==> src/rtl/elastic_stage_chain.sv <==
// rtl/elastic_stage_chain.sv - parametrised chain of valid/ready processing stages with flush and status
module elastic_stage_chain #(
    parameter int DATA_W    = 8,
    parameter int STAGES    = 3,
    parameter int STAGE_LAT = 2,
    parameter int MODE      = 0,
    localparam int OCC_W    = $clog2(STAGES + 1)
) (
    input  logic              clk,
    input  logic              rst,
    input  logic              flush,
    input  logic              in_valid,
    output logic              in_ready,
    input  logic [DATA_W-1:0] in_data,
    output logic              out_valid,
    input  logic              out_ready,
    output logic [DATA_W-1:0] out_data,
    output logic [OCC_W-1:0]  occupancy,
    output logic [15:0]       done_count,
    output logic              busy
);

    localparam int CNT_W = (STAGE_LAT > 1) ? $clog2(STAGE_LAT) : 1;

    typedef enum logic [1:0] {
        EMPTY = 2'd0,
        WORK  = 2'd1,
        HOLD  = 2'd2
    } stage_state_t;

    stage_state_t      st     [STAGES];
    stage_state_t      st_n   [STAGES];
    logic [CNT_W-1:0]  cnt    [STAGES];
    logic [CNT_W-1:0]  cnt_n  [STAGES];
    logic [DATA_W-1:0] dat    [STAGES];
    logic [DATA_W-1:0] dat_n  [STAGES];
    logic [DATA_W-1:0] up_data[STAGES];
    logic [STAGES-1:0] up_valid;
    logic [STAGES-1:0] ready_v;
    logic [STAGES:0]   take;
    logic [OCC_W-1:0]  occ_n;

    assign out_valid = (st[STAGES-1] == HOLD);
    assign out_data  = dat[STAGES-1];
    assign in_ready  = !rst && !flush && ready_v[0];

    always_comb begin
        take     = '0;
        ready_v  = '0;
        up_valid = '0;
        occ_n    = '0;
        for (int k = 0; k < STAGES; k++) begin
            st_n[k]    = st[k];
            cnt_n[k]   = cnt[k];
            dat_n[k]   = dat[k];
            up_data[k] = '0;
        end

        up_valid[0] = in_valid && !flush && !rst;
        up_data[0]  = in_data;
        for (int k = 1; k < STAGES; k++) begin
            up_valid[k] = (st[k-1] == HOLD);
            up_data[k]  = dat[k-1];
        end

        // Ready ripples from the consumer back to the producer so a full
        // chain can shift every item forward in a single cycle.
        take[STAGES] = out_valid && out_ready;
        for (int k = STAGES - 1; k >= 0; k--) begin
            ready_v[k] = (st[k] == EMPTY) || ((st[k] == HOLD) && take[k+1]);
            take[k]    = up_valid[k] && ready_v[k];
        end

        for (int k = 0; k < STAGES; k++) begin
            case (st[k])
                WORK: begin
                    if (cnt[k] == '0) st_n[k] = HOLD;
                    else              cnt_n[k] = cnt[k] - CNT_W'(1);
                end
                HOLD: begin
                    if (take[k+1]) st_n[k] = EMPTY;
                end
                default: ;
            endcase
            if (take[k]) begin
                st_n[k]  = WORK;
                cnt_n[k] = CNT_W'(STAGE_LAT - 1);
                dat_n[k] = (MODE == 1) ? up_data[k] + DATA_W'(1) : up_data[k];
            end
            // Flush empties the stages but leaves counters and data untouched.
            if (flush) begin
                st_n[k]  = EMPTY;
                cnt_n[k] = cnt[k];
                dat_n[k] = dat[k];
            end
            if (st_n[k] != EMPTY) occ_n = occ_n + OCC_W'(1);
        end
    end

    always_ff @(posedge clk or posedge rst) begin
        if (rst) begin
            for (int k = 0; k < STAGES; k++) begin
                st[k]  <= EMPTY;
                cnt[k] <= '0;
                dat[k] <= '0;
            end
            occupancy  <= '0;
            busy       <= 1'b0;
            done_count <= '0;
        end else begin
            for (int k = 0; k < STAGES; k++) begin
                st[k]  <= st_n[k];
                cnt[k] <= cnt_n[k];
                dat[k] <= dat_n[k];
            end
            occupancy <= occ_n;
            busy      <= (occ_n != '0);
            if (take[STAGES] && !flush) done_count <= done_count + 16'd1;
        end
    end

endmodule

==> config.mk <==
export PLATFORM = asap7
export DESIGN_NAME = elastic_stage_chain
export DESIGN_NICKNAME = d
export VERILOG_FILES = /design/src/rtl/elastic_stage_chain.sv
export SDC_FILE = /design/constraint.sdc
export NUM_CORES = 1
export LEC_CHECK = 0
export ABC_AREA = 1
export BUFFER_PORTS_ARGS = -buffer_cell BUFx2_ASAP7_75t_R
export CAP_MARGIN = 20
export CORE_ASPECT_RATIO = 0.9
export CORE_UTILIZATION = 52
export CORNER = TC
export DETAILED_ROUTE_END_ITERATION = 10
export PLACE_DENSITY = 0.79
export SLEW_MARGIN = 25
export SYNTH_ARGS = -nofsm -noshare
export SYNTH_HDL_FRONTEND = slang
export SYNTH_SLANG_ARGS = --single-unit
==> constraint.sdc <==
# times in ps, capacitances in fF
create_clock -name clk -period 330 [get_ports clk]
set_input_delay 0 -clock clk [delete_from_list [all_inputs] [get_ports clk]]
set_output_delay 0 -clock clk [all_outputs]
set_load 2 [all_outputs]
**Yosys cells after proc, flatten, opt, wreduce, memory -nomap -nowiden**

Cells that the tools add are included.

- Flip-flop bits (word level): 52
- Bits of input ports: 13
- Output and inout bits: 29

- Add/subtract/negate cells: 6
- Equal/unequal tests: 6
- Muxes and demuxes: 27
- Bitwise gates (word level): 1
- Reduce and logical (&&, ||, !) cells: 33

Operators by type and width:

| operator | number |
|---|---|
| 2-bit 2-to-1 mux | 14 |
| 16-bit by 1-bit adder with 16-bit output (second input constant) | 1 |
| 2-bit nonzero test | 7 |
| 1-bit logical AND | 12 |
| 2-bit case mux with 2 select lines | 3 |
| 2-bit AND reduction | 6 |
| 1-bit 2-to-1 mux | 10 |
| 2-bit by 1-bit == test with 1-bit output (second input constant) | 3 |
| 2-bit == test (second input constant) | 3 |
| 2-bit zero test | 3 |
| 2-bit by 1-bit adder with 2-bit output (second input constant) | 2 |
| 1-bit logical OR | 3 |
| 1-bit subtractor (second input constant) | 3 |
| 1-bit zero test | 2 |
| 1-bit NOT | 1 |

**Longest topological paths before layout**

- Word-level depth: 20
- Gate-level depth with buffers: 9

**Least setup slack after synthesis**

No wires, ideal clock.

- Path type: in2reg
- From: input port rst
- To: register occupancy[1]
- Arrival: 348.7 ps
- Data required time: 309.3 ps
- Setup slack: -39.4 ps
- Stages: 8
- Cells stage by stage: INVx1 > AND3x4 > OAI21x1 > AOI21x1 > NOR2x2 > NOR2x1 > NOR2x1 > NOR2x2

RTL lines:

| element | RTL line | source |
|---|---|---|
| from (decl) | 10 | `input logic rst,` |
| to (signal assigned) | 116 | `occupancy <= occ_n;` |
| to (decl) | 18 | `output logic [OCC_W-1:0] occupancy,` |

**Final worst setup path**

- From: register st[0] in the netlist's numbering
- To: register done_count[8]

- Cells in the longest elaborated chain, start to end: 3

RTL lines:

| element | RTL line | source |
|---|---|---|
| from (decl) | 31 | `stage_state_t st [STAGES];` |
| from (signal, indexed assignment) | 112 | `st[k] <= st_n[k];` |
| 2-bit == test | 43 | `assign out_valid = (st[STAGES-1] == HOLD);` |
| 1-bit logical AND | 68 | `take[STAGES] = out_valid && out_ready;` |
| 1-bit logical AND | 118 | `if (take[STAGES] && !flush) done_count <= done_count + 16'd1;` |
| to (signal assigned) | 118 |  |
| to (decl) | 19 | `output logic [15:0] done_count,` |

Every way passes these cells.
A chain may end at the register's enable or synchronous reset.

==> impl_metrics.sql <==
INSERT INTO impl_metrics (metric_group, metric, value, unit) VALUES
('outcome', 'result_of_the_run', 'completed', ''),
('worst_setup_path', 'worst-path-max-fanout', '5', ''),
('clock_tree', 'clock-sinks', '52', ''),
('die', 'die_footprint', '111', 'um^2'),
('finish', 'layout_common_cells', 'BUFx2, INVx1, DFFASRHQNx1, TIEHIx1, NOR2x1', ''),
('grt', 'globalRouteOverflowTotal', '0', ''),
('sta', 'post-route-min-period', '280', 'ps'),
('sta', 'timing.max_slew.rel_slack', '52.6', '%'),
('routing', 'avgViaCountPerCell', '5.53', ''),
('routing', 'post-route-drc-count', '0', ''),
('clock_tree', 'clock_latency', '58', 'ps'),
('routing', 'routedWlPerCell', '1.37', 'um'),
('sta', 'fin_tns_setup', '0', 'ps'),
('sta', 'final_min_period_over_clock_period', '85.0', '%'),
('synth', 'yosysTopAreaCell', 'DFFASRHQNx1', ''),
('worst_setup_path', 'worstSetupStartpointType', 'flop', ''),
('placed_design', 'detailedPlace.worstSlack', '57.7', 'ps'),
('pwr', 'irDropWorstVdd', '2.05', 'mV'),
('synth', 'synth.cell_area', '37.9', 'um^2'),
('pwr', 'share_comb_of_total_power', '17.7', '%'),
('clock_tree', 'cts.clk_slew.worst_paths', '43', 'ps'),
('routing', 'drt-initial-drc-count', '72', ''),
('die', 'placement_rows', '29', ''),
('pwr', 'sequential_power_share', '50.9', '%'),
('grt', 'first_global_vias', '2408', ''),
('synth', 'ys_ff_latch', '52', ''),
('worst_setup_path', 'required', '371', 'ps'),
('die', 'pin_count', '42', ''),
('worst_setup_path', 'cp.arrival', '321', 'ps'),
('clock_tree', 'clock_tree_from_tritoncts', 'done', ''),
('finish', 'multi_input_area', '14.7', 'um^2'),
('finish', 'diodes', '0', ''),
('sta', 'finalMaxSlewViolations', '0', ''),
('worst_setup_path', 'reg2reg_slack', '50', 'ps'),
('finish', 'final.fill_count', '393', ''),
('pwr', 'pwr-share-clk', '31.4', '%'),
('grt', 'grt_pass1_wl', '1060', 'um'),
('finish', 'final_nets', '401', ''),
('finish', 'layout.cells.most_common', 'BUFx2', ''),
('sta', 'rsz0062_at_grt', 'false', ''),
('pwr', 'finalPower', '284', 'uW'),
('finish', 'layout_overhead_on_the_synthesized_area', '25.6', '%'),
('die', 'initial_util', '54.0', '%'),
('sta', 'worst_pin_slew', '152', 'ps'),
('routing', 'vias', '2473', ''),
('pwr', 'internal_power', '194', 'uW'),
('finish', 'instances_no_fill', '447', ''),
('finish', 'drive_gt1_share', '32.1', '%'),
('placed_design', 'dp.final_hpwl', '456', 'um'),
('synth', 'sequential_share_of_the_synthesized_area', '52.0', '%'),
('finish', 'fin_area', '47.6', 'um^2'),
('sta', 'fmax', '3.57', 'GHz'),
('synth', 'syn-mean-instance-area', '0.146', 'um^2'),
('clock_tree', 'cts_root_buffer', 'BUFx2', ''),
('pwr', 'powerDensity', '5960', 'mW/mm^2'),
('routing', 'postRouteAntennaNets', '0', ''),
('sta', 'fin_worst_skew', '7.21', 'ps'),
('sta', 'endpoints_failing_hold', '0', ''),
('placed_design', 'dpl_cell_area', '43.9', 'um^2'),
('synth', 'synth.yosys.warnings', '1', ''),
('clock_tree', 'cts.htree.levels', '2', ''),
('worst_setup_path', 'critPathKind', 'flop to flop', ''),
('synth', 'postSynthCellCount', '260', ''),
('routing', 'drt-total-wl', '611', 'um'),
('placed_design', 'finalWeightedCongestion', '0.534', ''),
('finish', 'sequential_cell_area', '19.7', 'um^2'),
('clock_tree', 'max_clock_buf_depth', '2', ''),
('grt', 'pin_count_of_the_biggest_net_entering_global_routing', '53', ''),
('synth', 'ys_top_cells_by_area', 'DFFASRHQNx1, NOR2x1, AO21x1', ''),
('synth', 'area_fraction_of_the_dominant_cell_type_after_synthesis', '52.0', '%'),
('worst_hold_path', 'hold_class', 'primary input to async pin', '');
[Yosys cell counts, drive strengths merged]
| cell | n |
|---|---|
| INV | 54 |
| DFFASRHQN | 52 |
| NOR2 | 35 |
| AO21 | 27 |
| BUF | 14 |
| AND3 | 13 |
| XOR2 | 11 |
| AND2 | 9 |
| NAND2 | 9 |
| AOI21 | 8 |
| NOR3 | 5 |
| OAI21 | 5 |
| NAND3 | 4 |
| OA21 | 4 |
| AND4 | 3 |
| OA211 | 2 |
| OR3 | 2 |
| AOI211 | 1 |
| AOI22 | 1 |
| TIEHI | 1 |
[area by class of cell]
cell class	instances	area share [%]
tie	52	4.78
inverter	54	5.05
clock buffer	7	1.35
sequential	52	41.4
tap	58	3.55
multi-input combinational	139	30.8
clock inverter	1	0.153
timing repair buffer	84	12.9
[registers in the layout, indices dropped and copies added, names as in the netlist]
register,flops
occupancy,2
st,6
dat,16
cnt,3
done_count,16
busy,1
out_data,8
[power by group through the flow]
stage / Clock (mW) / Combinational (mW) / Sequential [mW]
after floorplan: 0 / 0.0330 / 0.149
after global placement: 0 / 0.0386 / 0.149
after detailed placement: 0 / 0.0391 / 0.149
after CTS: 0.0907 / 0.0494 / 0.144
after global routing: 0.0948 / 0.0534 / 0.145
final: 0.0891 / 0.0502 / 0.144
[through the flow]
stage	utilization, %	hold slack, ps
after floorplan	-	14.4
after global placement	62.6	30.8
after detailed placement	62.6	31.3
after CTS	67.8	6.65
after global routing	67.8	6.71
final	67.8	8.71
[worst paths after layout]
kind / start / endpoint / depth (start not counted)
max: st[0]$_DFF_PP0_ / done_count[8]$_DFFE_PP0P_ / 7
max in group asynchronous: rst / done_count[9]$_DFFE_PP0P_ / 4
max reg2reg: st[0]$_DFF_PP0_ / done_count[8]$_DFFE_PP0P_ / 7
min: rst / st[0]$_DFF_PP0_ / 4
min reg2reg: dat[18]$_DFFE_PP0P_ / dat[10]$_DFFE_PP0P_ / 2
min in group clk: out_ready / done_count[0]$_DFFE_PP0P_ / 4
[worst max-delay path, stage by stage (launching register included)]
cell	delay, ps
DFFASRHQNx1	74
INVx1	19
NOR2x1	15
AND3x1	41
AND3x2	42
AND2x2	26
NAND2x1	12
XOR2x2	34
[layer usage]
metal / share of wire, % / wire length (um) / track usage [%]
M7: 0 / 0 / 0
M6: 0 / 0 / 0
M5: 3.6 / 22 / 2.12
M4: 8.7 / 53 / 2.45
M3: 51 / 309 / 14.8
M2: 37 / 226 / 16.0
[logic make-up (layout without fill, tap and decap cells)]
| logic type | after synthesis | in the layout | synth area share [%] |
|---|---|---|---|
| compound gates | 48 | 48 | 12.8 |
| buf+inv | 68 | 146 | 9.19 |
| other cells | 1 | 52 | 0.115 |
| flops | 52 | 52 | 52.0 |
| xor+xnor | 11 | 11 | 4.65 |
| simple gates | 80 | 80 | 21.3 |
[timing repair]
action                     CTS  global route
hold endpoints to repair    70             0
setup buffers                0             0
setup endpoints to repair    0             0
hold buffers                41             0
Power figures use the tool's default switching activity.
